==> config.mk <==
export PLATFORM = asap7
export DESIGN_NAME = map_left_and_right
export DESIGN_NICKNAME = d
export VERILOG_FILES = /design/src/rtl/map_left_and_right.sv
export SDC_FILE = /design/constraint.sdc
export NUM_CORES = 1
export LEC_CHECK = 0
export BUFFER_PORTS_ARGS = -buffer_cell BUFx2_ASAP7_75t_R
export CAP_MARGIN = 15
export CORE_UTILIZATION = 35
export CORNER = BC
export DETAILED_ROUTE_END_ITERATION = 8
export SYNTH_ARGS = -nofsm -noshare
export SYNTH_HDL_FRONTEND = slang
export SYNTH_SLANG_ARGS = --single-unit
==> constraint.sdc <==
# times in ps, capacitances in fF
create_clock -name clk -period 475 [get_ports clk]
set_input_delay 23.75 -clock clk [delete_from_list [all_inputs] [get_ports clk]]
set_output_delay 23.75 -clock clk [all_outputs]
set_load 1 [all_outputs]
==> src/rtl/map_left_and_right.sv <==
// ---------------------------------------------------------------------------
// map_left_and_right
//
// Purpose
//   Second stage of the star mapper. The upstream stage has already found a
//   star's seed column and its top and bottom rows. On a one-cycle start pulse
//   this block latches those values. It then walks the star's middle row
//   through a synchronous image ROM, first leftwards and then rightwards from
//   the seed, to find the left-most and right-most lit columns. Finally it
//   reports both extents and the star centre with a one-cycle done pulse.
//
// Ports
//   clk          clock
//   resetn       synchronous, active-low reset
//   start        one-cycle request; x_seed/most_top/most_bottom valid with it
//   x_seed       seed column of the star
//   most_top     top row of the star
//   most_bottom  bottom row of the star
//   mem_addr     ROM address, mid_y*X_RES + probe_x (combinational from regs)
//   mem_q        ROM data, valid the cycle after the address is presented
//   busy         high from the cycle after start through the done cycle
//   most_left    left-most lit column on the middle row
//   most_right   right-most lit column on the middle row
//   centre_x     (most_left + most_right) >> 1
//   centre_y     (most_top + most_bottom) >> 1
//   done         one-cycle pulse; all results valid from this cycle on
// ---------------------------------------------------------------------------
module map_left_and_right #(
    parameter int X_SZ      = 6,
    parameter int Y_SZ      = 6,
    parameter int ADDR_SZ   = 12,
    parameter int COL_SZ    = 3,
    parameter int X_RES     = 60,
    parameter int THRESHOLD = 0
) (
    input  logic               clk,
    input  logic               resetn,
    input  logic               start,
    input  logic [X_SZ-1:0]    x_seed,
    input  logic [Y_SZ-1:0]    most_top,
    input  logic [Y_SZ-1:0]    most_bottom,
    output logic [ADDR_SZ-1:0] mem_addr,
    input  logic [COL_SZ-1:0]  mem_q,
    output logic               busy,
    output logic [X_SZ-1:0]    most_left,
    output logic [X_SZ-1:0]    most_right,
    output logic [X_SZ-1:0]    centre_x,
    output logic [Y_SZ-1:0]    centre_y,
    output logic               done
);

    typedef enum logic [2:0] {
        IDLE   = 3'd0,
        L_WAIT = 3'd1,
        L_CHK  = 3'd2,
        R_INIT = 3'd3,
        R_WAIT = 3'd4,
        R_CHK  = 3'd5,
        DONE   = 3'd6
    } state_t;

    localparam logic [X_SZ-1:0]   X_LAST  = X_SZ'(X_RES - 1);
    localparam logic [COL_SZ-1:0] LIT_MIN = COL_SZ'(THRESHOLD);

    // State and datapath registers
    state_t            state_reg,      state_next;
    logic [X_SZ-1:0]   probe_x_reg,    probe_x_next;
    logic [X_SZ-1:0]   seed_reg,       seed_next;
    logic [Y_SZ-1:0]   mid_y_reg,      mid_y_next;
    logic [X_SZ-1:0]   left_reg,       left_next;
    logic [X_SZ-1:0]   right_reg,      right_next;
    logic [X_SZ-1:0]   centre_x_reg,   centre_x_next;
    logic [Y_SZ-1:0]   centre_y_reg,   centre_y_next;

    // Sums carry one extra bit so the halving never loses the MSB.
    logic [Y_SZ:0]     y_sum;
    logic [X_SZ:0]     x_sum;
    logic              lit;

    assign y_sum = {1'b0, most_top} + {1'b0, most_bottom};
    assign x_sum = {1'b0, left_next} + {1'b0, right_next};
    assign lit   = (mem_q > LIT_MIN);

    // -----------------------------------------------------------------------
    // State register
    // -----------------------------------------------------------------------
    always_ff @(posedge clk) begin
        if (!resetn) begin
            state_reg    <= IDLE;
            probe_x_reg  <= '0;
            seed_reg     <= '0;
            mid_y_reg    <= '0;
            left_reg     <= '0;
            right_reg    <= '0;
            centre_x_reg <= '0;
            centre_y_reg <= '0;
        end else begin
            state_reg    <= state_next;
            probe_x_reg  <= probe_x_next;
            seed_reg     <= seed_next;
            mid_y_reg    <= mid_y_next;
            left_reg     <= left_next;
            right_reg    <= right_next;
            centre_x_reg <= centre_x_next;
            centre_y_reg <= centre_y_next;
        end
    end

    // -----------------------------------------------------------------------
    // Next-state and datapath logic
    // -----------------------------------------------------------------------
    always_comb begin
        state_next    = state_reg;
        probe_x_next  = probe_x_reg;
        seed_next     = seed_reg;
        mid_y_next    = mid_y_reg;
        left_next     = left_reg;
        right_next    = right_reg;
        centre_x_next = centre_x_reg;
        centre_y_next = centre_y_reg;

        unique case (state_reg)
            IDLE: begin
                // start is only honoured here, so a pulse that arrives while
                // a scan is running (the DONE cycle included) is dropped.
                if (start) begin
                    mid_y_next   = y_sum[Y_SZ:1];
                    seed_next    = x_seed;
                    probe_x_next = x_seed;
                    left_next    = x_seed;
                    right_next   = x_seed;
                    state_next   = L_WAIT;
                end
            end

            // The address is held here for one cycle so the sync ROM can
            // return the pixel in the following check state.
            L_WAIT: state_next = L_CHK;

            L_CHK: begin
                if (lit) begin
                    left_next = probe_x_reg;
                    if (probe_x_reg == '0) begin
                        // Column 0 is lit; stop here instead of wrapping.
                        state_next = R_INIT;
                    end else begin
                        probe_x_next = probe_x_reg - 1'b1;
                        state_next   = L_WAIT;
                    end
                end else if (probe_x_reg == seed_reg) begin
                    // Dark seed: nothing to scan; extents stay at the seed.
                    state_next = DONE;
                end else begin
                    state_next = R_INIT;
                end
            end

            R_INIT: begin
                // The seed itself is already known to be lit, so the right
                // walk starts one column past it.
                if (seed_reg == X_LAST) begin
                    state_next = DONE;
                end else begin
                    probe_x_next = seed_reg + 1'b1;
                    state_next   = R_WAIT;
                end
            end

            R_WAIT: state_next = R_CHK;

            R_CHK: begin
                if (lit) begin
                    right_next = probe_x_reg;
                    if (probe_x_reg == X_LAST) begin
                        state_next = DONE;
                    end else begin
                        probe_x_next = probe_x_reg + 1'b1;
                        state_next   = R_WAIT;
                    end
                end else begin
                    state_next = DONE;
                end
            end

            DONE: state_next = IDLE;

            default: state_next = IDLE;
        endcase

        // Capture the centre on the edge that enters DONE, using the extents
        // as they will be after that edge, so the centre is valid together
        // with the done pulse.
        if ((state_next == DONE) && (state_reg != DONE)) begin
            centre_x_next = x_sum[X_SZ:1];
            centre_y_next = mid_y_next;
        end
    end

    // -----------------------------------------------------------------------
    // Outputs
    // -----------------------------------------------------------------------
    assign mem_addr   = ADDR_SZ'(mid_y_reg) * ADDR_SZ'(X_RES) + ADDR_SZ'(probe_x_reg);
    assign busy       = (state_reg != IDLE);
    assign done       = (state_reg == DONE);
    assign most_left  = left_reg;
    assign most_right = right_reg;
    assign centre_x   = centre_x_reg;
    assign centre_y   = centre_y_reg;

endmodule
* Word-level counts from Yosys, hierarchy flattened *
Index checks and enable logic that the tools add are counted.

storage, ports and cells
  register bits after elaboration = 45
  bits in latches = 0
  RAM bits = 0
  bits in read-only memories = 0
  bits of input ports = 24
  output and inout port bits = 38
  word-level logic and storage cells = 63
  memories kept = 0

operators by class
  $add $sub $neg = 6
  multipliers = 1
  divide/modulo/power cells = 0
  order comparisons = 1
  eq/ne operators = 17
  shift operators = 0
  muxes and demuxes = 23
  bitwise logic cells = 0
  reductions and logical operators = 7

operators by type and width
  operator              count
  $mux 6                12
  $pmux 6 s2            2
  $pmux 6 s4            1
  $pmux 3 s6            1
  $add 6x6->7           2
  $add 12x6->12         1
  $add 6x1->6 const B   2
  $eq 3x3->1 const B    4
  $eq 6x6->1 const B    2
  $mux 3                4
  $ne 2x2->1 const B    6
  $mul 6x4->10 const B  1
  $reduce_and 7->1      1
  $eq 3x2->1 const B    2
  $eq 6x6->1            1
  $logic_not 6->1       1
  $mux 2                3
  $sub 6x1->6 const B   1
  $reduce_bool 4->1     1
  $eq 3x1->1 const B    1
  $gt 3x1->1 const B    1
  $logic_not 3->1       1
  $ne 3x3->1 const B    1
  $reduce_bool 3->1     1
  other kinds (2)       2

* Logic depth before layout (Yosys ltp) *
Gate-level depths: netlist of run 1.

  depth in word-level cells = 6
  mapped depth = 13
  depth with buffers taken out = 13

* Worst setup path before layout of run 1 *
No wires, ideal clock.

  path kind = reg2out
  from = register mid_y_reg[3]
  to = output mem_addr[9]
  arrival time = 382.5 ps
  required time = 451.2 ps
  slack = 68.7 ps
  cell stages (with the launch flop) = 12
  path buffers = 1
  path through = DFFHQNx1 > BUFx2 > INVx1 > FAx1 > INVx1 > FAx1 > MAJx2 > OA22x2 > MAJx2 > XOR2x2 > AND3x1 > XNOR2x2

between the ends
  word-level cells in the longest chain between the ends = 2

ends and longest elaborated chain
  element                   line  source
  start: declaration        69    logic [Y_SZ-1:0] mid_y_reg, mid_y_next;
  start signal: assignment  101   mid_y_reg <= mid_y_next;
  $mul 6x4->10              202   assign mem_addr = ADDR_SZ'(mid_y_reg) * ADDR_SZ'(X_RES) + ADDR_SZ'(probe_x_reg);
  $add 12x6->12             202
  end: declaration          42    output logic [ADDR_SZ-1:0] mem_addr,

No other way between the ends.

* Worst setup path after layout of run 1 *
  from = register mid_y_reg[1]
  to = output mem_addr[9]

Same word-level chain as after synthesis.

==> results.py, run 1 <==
metrics = {
    "run_status": {
        "status": "completed",
    },
    "cells_and_area": {
        "n_antenna_cell": 0,
        "layout-drive-gt1-share_pct": 44.8,
        "final_common_cell": "BUFx2",
        "stdcell_count": 585,
        "final_nets": 531,
        "final_cell_mix": "61 x BUFx2, 60 x INVx1, 45 x DFFHQNx1",
        "fill_cells": 778,
        "final_util_pct": 40.2,
        "area_growth_pct": 12.0,
        "stdcell_area_um2": 60.4,
    },
    "sta": {
        "fin_ws_ps": 48.8,
        "fin_skew_ps": 2.84,
        "setup_tns_ps": 0,
        "worst_slew_pin_slew_ps": 190,
        "rsz0062_at_grt": "no",
        "clock.fmax_mhz": 2350,
        "setup_viol": 0,
        "min_period_ps": 426,
        "layout_worst_path_cycle_share_pct": 89.7,
        "whs_ps": 11.5,
        "report.final.slew_viol_count": 0,
        "relSlewSlack_pct": 40.7,
        "final_hold_viol_count": 0,
    },
    "synth": {
        "yosysWarnings": 1,
        "syn_inst": 451,
        "synth.net_count": 488,
        "synth_cell_types": 35,
        "synth.avg_cell_area_um2": 0.120,
        "yosysSeqAreaShare_pct": 24.3,
        "ys_ff_latch": 45,
        "syn-cell-area_um2": 53.9,
    },
    "critical_path": {
        "critPathLaunchType": "flop",
        "slowest_stage": "DFFHQNx1",
        "crit_buf_inv": 4,
        "crit_family": "adder cells",
        "cp.required_ps": 451,
        "endpoint_kind": "primary output",
        "crit_type": "reg -> out",
        "cp_max_fo": 9,
        "cp.arrival_ps": 402,
        "cp_cell_sequence": "INVx1, FAx1, INVx1, FAx1, BUFx3, MAJx2, OA22x2, MAJx2, XOR2x2, AND3x1, XNOR2x2, BUFx2",
        "max_stage_delay_ps": 59,
    },
    "clock_network": {
        "cts_tree": "done",
        "clock-sinks": 45,
        "path_clk_slew_ps": 21,
        "worstSkewPairLatency_ps": 44,
        "cts_buffers": 5,
        "clockRootBuffer": "BUFx4",
        "hold_buffers": 0,
        "postCtsSetupBuffers": 2,
        "post_cts_resized": 0,
        "htree_num_levels": 2,
        "clockBufferDepth": 2,
    },
    "floorplanning": {
        "rows": 45,
        "top_level_ports": 62,
        "core_area_um2": 150,
        "die_h_um": 14.4,
        "die_w_um": 14.4,
        "die_area_um2": 208,
        "start_util_pct": 35.9,
    },
    "drt": {
        "wire_per_inst_um": 1.92,
        "vias": 3910,
        "final_antenna_net_count": 0,
        "avgViaCountPerCell": 6.68,
        "drtPass1Iterations": 4,
        "drtIter0Drc": 81,
        "drc": 0,
        "routed_wl_um": 1130,
    },
    "pwr": {
        "clockPowerShare_pct": 20.6,
        "p_seq_share_pct": 28.9,
        "vdd_drop_max_uv": 2120,
        "power_switching_uw": 220,
        "p_leak_nw": 40.5,
        "power_uw": 639,
        "switching_share_pct": 34.4,
        "p_int_uw": 419,
        "pwr-share-comb_pct": 50.5,
        "cellPowerDensity_mw_per_mm2": 10600,
    },
    "global_route": {
        "grt_pass1_wl_um": 1810,
        "grt_pass1_vias": 3775,
        "grt_util_all_layers_pct": 6.67,
        "grt_max_degree": 24,
        "grt_overflow_total": 0,
    },
    "placement": {
        "placed_cell_area_um2": 58.8,
        "io_buffer_count": 61,
        "dp_hpwl_um": 874,
        "gp_congestion": 0.565,
        "pre_cts_ws_ps": 50.5,
        "placed_cells": 575,
    },
    "flow_run": {
        "max_cap_viol_count": 0,
    },
    "min_path": {
        "min_path_type": "in -> reg",
    },
}
-- Yosys cell counts --
cell      instances  area, um2
XNOR2x2          20       3.21
NAND2x1          34       2.97
OA21x2           31       3.16
AO33x2            1      0.146
BUFx2            25       1.82
OA22x2            3      0.437
OA221x2           1      0.233
BUFx3             2      0.175
AOI211x1          1      0.175
OAI21x1           2      0.233
AND2x2           21       1.84
AO31x2            1      0.233
FAx1             13       2.65
OR3x1            17       1.49
AO32x1            1      0.117
BUFx6f            3      0.437
OR2x2            10      0.875
OR5x1             4      0.467
OA31x2            2      0.437
AND4x1            5      0.510
AOI22x1           1      0.146
DFFHQNx1         45       13.1
OA211x2          30       3.50
AND3x1           12       1.05
NOR3x1            2      0.321
NOR2x1           31       2.71
NAND2x2           2      0.292
MAJx2            10       1.31
AOI21x1           9       1.05
AO21x1           21       1.84
AO221x1           3      0.437
AOI221x1          1      0.204
OR4x1            11       1.12
XOR2x2           16       2.57
INVx1            60       2.62
-- kinds of logic after synthesis --
group | count (synthesis) | share of synthesized area [%]
AOI/OAI and AO/OA | 108 | 22.9
xor gates and xnor gates | 36 | 10.7
adders and majority gates | 23 | 7.36
buffers and inverters | 90 | 9.38
DFF | 45 | 24.3
and+or+nand+nor | 149 | 25.3
-- power by group through the flow --
stage               registers (mW)  clock network (mW)  logic (mW)
finish                       0.185               0.132       0.323
global route                 0.186               0.137       0.338
CTS                          0.185               0.133       0.325
detailed placement           0.190                   0       0.318
global placement             0.190                   0       0.317
floorplan                    0.174                   0       0.286
-- worst reg2reg max path, stage by stage (launching register included) --
cell and delay, ps:
DFFHQNx1 73, INVx1 64, OR3x1 50, OR4x1 34, AOI22x1 12, OR3x1 25
OA21x2 42, OA21x2 31, OA31x2 20
-- layout make-up --
| type | count | area [um2] | area share (%) |
|---|---|---|---|
| Inverter | 60 | 2.62 | 4.34 |
| Timing Repair Buffer | 66 | 4.88 | 8.09 |
| Multi-Input combinational cell | 316 | 35.7 | 59.2 |
| Clock buffer | 8 | 1.41 | 2.34 |
| Tap cell | 90 | 2.62 | 4.34 |
| Sequential cell | 45 | 13.1 | 21.7 |
-- worst paths after layout --
kind         slack [ps]  depth (start not counted)    startpoint             end
min reg2reg          46                          2   centre_x[5]     centre_x[5]
max                  49                         12  mid_y_reg[1]     mem_addr[9]
max reg2reg         118                          8  state_reg[1]     centre_x[4]
min                  12                          4     x_seed[5]  probe_x_reg[5]
-- routing by layer --
metal  wire length [um]  share of wire, %  track usage, %
M2                  472                42            15.2
M3                  524                47            12.9
M4                   83               7.4            2.03
M5                   47               4.2            2.41
M6                    0                 0               0
M7                    0                 0               0
Note: power is estimated with default switching activity, not from simulation.
==> inputs of run 2 (changes only) <==
--- a/config.mk
+++ b/config.mk
@@ -5,11 +5,13 @@
 export SDC_FILE = /design/constraint.sdc
 export NUM_CORES = 1
 export LEC_CHECK = 0
+export ABC_AREA = 1
 export BUFFER_PORTS_ARGS = -buffer_cell BUFx2_ASAP7_75t_R
 export CAP_MARGIN = 15
 export CORE_UTILIZATION = 35
 export CORNER = BC
 export DETAILED_ROUTE_END_ITERATION = 8
+export SKIP_LAST_GASP = 1
 export SYNTH_ARGS = -nofsm -noshare
 export SYNTH_HDL_FRONTEND = slang
 export SYNTH_SLANG_ARGS = --single-unit
==> results.py, run 2 <==
metrics = {
    "run_status": {
        "status": "completed",
    },
    "sta": {
        "clock.fmax_mhz": 2250,
        "report.final.slew_viol_count": 0,
        "fin_ws_ps": 31.2,
        "rsz0062_at_grt": "no",
        "worst_slew_pin_slew_ps": 142,
        "fin_skew_ps": 4.13,
        "relSlewSlack_pct": 55.6,
        "min_period_ps": 444,
        "setup_viol": 0,
        "layout_worst_path_cycle_share_pct": 93.4,
        "setup_tns_ps": 0,
        "final_hold_viol_count": 0,
    },
    "critical_path": {
        "crit_buf_inv": 5,
        "crit_top_cell": "INVx1",
        "reg2reg_depth": 13,
        "crit_family": "adder cells",
        "slowest_stage": "FAx1",
        "crit_type": "reg -> out",
        "crit-reg2reg-launch": "state_reg[2]",
        "cp_max_fo": 7,
        "cp.required_ps": 451,
        "critPathLaunchType": "flop",
        "cp_cell_sequence": "INVx1, FAx1, INVx1, FAx1, INVx1, NOR2x1, INVx1, AOI21x1, OAI21x1, NOR2x1, OAI21x1, XOR2x2, BUFx2",
        "max_stage_delay_ps": 65,
        "r2r_end": "centre_x[3]",
        "cp.arrival_ps": 420,
        "endpoint_kind": "primary output",
        "r2r_slack_ps": 145,
    },
    "clock_network": {
        "cts_buffers": 5,
        "postCtsSetupBuffers": 0,
        "clockRootBuffer": "BUFx4",
        "path_clk_slew_ps": 20,
        "clock-sinks": 45,
        "htree_num_levels": 2,
        "worstSkewPairLatency_ps": 45,
        "cts_tree": "done",
        "clockBufferDepth": 2,
    },
    "drt": {
        "wire_per_inst_um": 1.74,
        "drtPass1Iterations": 3,
        "drc": 0,
        "vias": 4060,
        "avgViaCountPerCell": 6.18,
        "routed_wl_um": 1140,
        "drtIter0Drc": 68,
        "final_antenna_net_count": 0,
    },
    "placement": {
        "io_buffer_count": 61,
        "dp_hpwl_um": 943,
        "placed_cell_area_um2": 65.2,
        "placed_cells": 648,
        "pre_cts_ws_ps": 81.0,
        "gp_congestion": 0.565,
    },
    "min_path": {
        "worstHoldStart": "x_seed[4]",
        "whs_path_depth": 3,
        "hold_end": "probe_x_reg[4]",
        "min_path_type": "in -> reg",
    },
    "cells_and_area": {
        "area_growth_pct": 9.67,
        "stdcell_area_um2": 66.3,
        "final_nets": 597,
        "stdcell_count": 657,
        "n_antenna_cell": 0,
        "final_common_cell": "INVx1",
        "final_cell_mix": "81 x INVx1, 63 x BUFx2, 61 x NOR2x1",
        "layout-drive-gt1-share_pct": 33.3,
    },
    "pwr": {
        "cellPowerDensity_mw_per_mm2": 9050,
        "p_leak_nw": 42.4,
        "vdd_drop_max_uv": 2520,
    },
    "synth": {
        "synth_cell_types": 39,
        "syn-cell-area_um2": 60.4,
        "synth.net_count": 550,
        "synth_most_common_cell": "INVx1",
        "synth_top_flop_cell": "DFFHQNx1",
        "yosysSeqAreaShare_pct": 21.7,
        "syn_inst": 513,
        "ys_ff_latch": 45,
        "yosysWarnings": 1,
        "yosysTopAreaCell": "DFFHQNx1",
        "synth.avg_cell_area_um2": 0.118,
        "synthTopCellsByArea": "DFFHQNx1 22%, NOR2x1 8.8%, NAND2x1 6.8%",
        "synth_commonest_cells": "81 x INVx1, 61 x NOR2x1, 47 x NAND2x1",
        "synth_top_area_share_pct": 21.7,
        "synth_async_sr_flop_share_pct": 0,
    },
    "floorplanning": {
        "top_level_ports": 62,
        "die_h_um": 15.1,
        "die_w_um": 15.1,
        "core_area_um2": 169,
        "die_area_um2": 229,
        "rows": 48,
        "start_util_pct": 35.7,
    },
    "global_route": {
        "grt_overflow_total": 0,
        "grt_max_degree": 26,
        "grt_util_all_layers_pct": 6.22,
        "grt_pass1_wl_um": 1860,
        "grt_pass1_vias": 3924,
    },
    "flow_run": {
        "max_cap_viol_count": 0,
    },
}
## run 2: cell count changes in the layout (fill, tap and decap cells not counted), moves of 9 or more
cell     before  now
XNOR2x2      20    9
NOR2x1       31   61
OA211x2      30    1
OAI21x1       2   22
AND2x2       21   34
AOI21x1       9   30
MAJx2        10    1
OA21x2       31   22
OR3x1        17    0
INVx1        60   81
NAND3x1       0    9
NAND2x1      34   47
## run 2: timing repair
action,4_1_cts,5_1_grt
hold buffers,1,0
endpoints found under the hold margin,1,0
resized for setup,0,0
## run 2: logic make-up (layout without fill, tap and decap cells)
| group | Yosys count | in the layout | synth area share, % |
|---|---|---|---|
| adders and majority gates | 14 | 14 | 4.61 |
| and+or+nand+nor | 199 | 199 | 34.0 |
| DFF | 45 | 45 | 21.7 |
| AOI/OAI and AO/OA | 115 | 115 | 21.1 |
| xor gates and xnor gates | 29 | 29 | 7.72 |
| buffers and inverters | 111 | 159 | 10.9 |
## run 2: cell type report
type / count / area, um2
fill: 862 / 103
multi-input combinational: 357 / 40.7
sequential: 45 / 13.1
timing repair buffer: 62 / 4.52
inverter: 89 / 4.07
tap: 96 / 2.80
clock buffer: 8 / 1.05
## run 2: how the worst max path moves through the flow
stage	to	cells past startpoint	startpoint	slack, ps
floorplan	mem_addr[9]	12	mid_y_reg[3]	120
global route	mem_addr[9]	13	mid_y_reg[3]	14
CTS	mem_addr[9]	13	mid_y_reg[3]	32
finish	mem_addr[9]	13	mid_y_reg[3]	31
detailed placement	mem_addr[9]	13	mid_y_reg[3]	81
global placement	mem_addr[9]	13	mid_y_reg[3]	91
## run 2: power by group
group,switching (mW),internal [mW],leakage (nW)
Clock,0.0484,0.0563,0.881
Combinational,0.166,0.145,34.2
Sequential,0.0231,0.161,7.33
Total,0.238,0.362,42.4
## run 2: routing by layer
metal	GRT usage [%]	vias to the layer above	wire length [um]	part of all wire [%]
M1	-	1674	-	-
M2	13.6	2201	463	41
M3	13.4	147	583	51
M4	1.52	38	63	5.5
M5	1.46	0	30	2.6
M6	0	0	0	0
M7	0	-	0	0
## run 2: per-stage QoR
step	hold slack (ps)	power (mW)	util (%)
6_report	1.14	0.600	39.1
5_1_grt	1.54	0.621	39.1
4_1_cts	0.362	0.605	39.1
3_5_place_dp	36.4	0.503	38.5
3_3_place_gp	36.5	0.501	38.5
2_1_floorplan	27.9	0.462	-
## run 2: tightest hold or removal path, delay by kind of cell
kind | cells | cell delay [ps]
compound gates | 2 | 17
buf+inv | 1 | 15
==> inputs of run 3 (changes only) <==
--- a/config.mk
+++ b/config.mk
@@ -10,6 +10,7 @@
 export CAP_MARGIN = 15
 export CORE_UTILIZATION = 35
 export CORNER = BC
+export CTS_CLUSTER_DIAMETER = 5
 export DETAILED_ROUTE_END_ITERATION = 8
 export SKIP_LAST_GASP = 1
 export SYNTH_ARGS = -nofsm -noshare
==> constraint.sdc (replaced) <==
# times in ps, capacitances in fF
create_clock -name clk -period 475 [get_ports clk]
set_input_delay 71.25 -clock clk [delete_from_list [all_inputs] [get_ports clk]]
set_output_delay 71.25 -clock clk [all_outputs]
set_load 1 [all_outputs]
==> results.py, run 3 (synthesis gave the netlist of run 2 again) <==
metrics = {
    "drt": {
        "routed_wl_um": 1150,
        "drtPass1Iterations": 3,
        "wire_per_inst_um": 1.74,
        "wl_m3_um": 588,
        "wl_m2_um": 455,
        "final_antenna_net_count": 0,
        "drc": 0,
        "dr_wl_m4_um": 69,
        "avgViaCountPerCell": 6.14,
        "drtIter0Drc": 54,
        "vias": 4039,
    },
    "floorplanning": {
        "rows": 48,
        "die_w_um": 15.1,
        "start_util_pct": 35.7,
        "die_h_um": 15.1,
        "top_level_ports": 62,
        "core_area_um2": 169,
        "die_area_um2": 229,
    },
    "cells_and_area": {
        "final_nets": 598,
        "final_common_cell": "INVx1",
        "layout-drive-gt1-share_pct": 33.5,
        "area_growth_pct": 10.5,
        "n_antenna_cell": 0,
        "final_util_pct": 39.4,
        "final_cell_mix": "81 x INVx1, 62 x BUFx2, 61 x NOR2x1",
    },
    "clock_network": {
        "htree_num_levels": 2,
        "hold_buffers": 0,
        "post_cts_resized": 0,
        "worstSkewPairLatency_ps": 45,
        "clockBufferDepth": 2,
        "clock-sinks": 45,
        "cts_tree": "done",
        "cts_buffers": 5,
        "clockRootBuffer": "BUFx4",
        "path_clk_slew_ps": 22,
    },
    "sta": {
        "setup_tns_ps": 0,
        "relSlewSlack_pct": 55.6,
        "clock.fmax_mhz": 2230,
        "setup_viol": 0,
        "worst_slew_pin_slew_ps": 142,
        "final_hold_viol_count": 0,
        "whs_ps": 37.0,
        "min_period_ps": 448,
        "fin_skew_ps": 3.86,
        "layout_worst_path_cycle_share_pct": 94.3,
        "rsz0062_at_grt": "no",
        "report.final.slew_viol_count": 0,
    },
    "critical_path": {
        "endpoint_kind": "primary output",
        "cp.required_ps": 404,
        "cp_max_fo": 6,
        "r2r_slack_ps": 140,
        "critPathLaunchType": "flop",
        "crit_type": "reg -> out",
        "cp.arrival_ps": 377,
    },
    "placement": {
        "dp_hpwl_um": 947,
        "gp_congestion": 0.567,
        "io_buffer_count": 61,
    },
    "pwr": {
        "cellPowerDensity_mw_per_mm2": 9470,
        "vdd_drop_max_uv": 2310,
        "p_leak_nw": 43.0,
        "power_uw": 633,
    },
    "min_path": {
        "min_path_type": "reg -> reg",
    },
    "run_status": {
        "status": "completed",
    },
    "global_route": {
        "grt_max_degree": 26,
        "grt_overflow_total": 0,
        "grt_pass1_vias": 3944,
        "grt_pass1_wl_um": 1860,
        "grt_util_all_layers_pct": 6.26,
    },
    "flow_run": {
        "max_cap_viol_count": 0,
    },
}
## run 3: changes by cell type in the layout (fill, tap and decap cells not counted), sizes merged
cell	change
BUF	+1
## run 3: area by class of cell
type | count | area (um2)
flip-flops and latches | 45 | 13.1
fillers | 892 | 103
multi-input cells | 357 | 40.7
clock buffers | 8 | 1.46
inverters | 89 | 4.07
repair buffers | 63 | 4.62
well taps | 96 | 2.80
## run 3: repair_timing
item / in CTS / in global routing
setup buffers: 0 / 1
endpoints found under the hold margin: 0 / 0
setup endpoints to repair: 0 / 1
## run 3: final timing paths
kind	to	startpoint	depth (start not counted)
setup / recovery	mem_addr[9]	mid_y_reg[2]	14
hold / removal	centre_y[4]	centre_y[4]	1
setup reg to reg	centre_x[3]	state_reg[2]	13
hold reg to reg	centre_y[4]	centre_y[4]	1
## run 3: power breakdown
group | total (mW) | internal [mW] | switching [mW]
Clock | 0.135 | 0.0838 | 0.0516
Sequential | 0.184 | 0.161 | 0.0229
Combinational | 0.314 | 0.147 | 0.166
## run 3: metal layers
layer,vias to the layer above,GRT usage [%],part of all wire [%]
M1,1676,-,-
M2,2182,13.5,40
M3,145,13.6,51
M4,36,1.54,6.0
M5,0,1.55,2.8
M6,0,0,0
M7,-,0,0
## run 3: per-stage QoR
step	instance area, um2	instances	setup WS (ps)
floorplan	60.4	513	72.8
global placement	65.2	649	75.4
detailed placement	65.2	649	63.4
CTS	66.7	657	13.1
global route	66.8	658	9.56
finish	66.8	658	27.0
## run 3: worst max-delay path, cell delays in order (launching register included)
cell,delay (ps)
DFFHQNx1,53
INVx2,19
FAx1,46
INVx1,16
FAx1,41
BUFx3,20
INVx1,10
NAND2x1,18
INVx1,15
NOR3x1,15
OAI21x1,12
NOR2x1,16
OAI21x1,11
XOR2x2,24
BUFx2,13
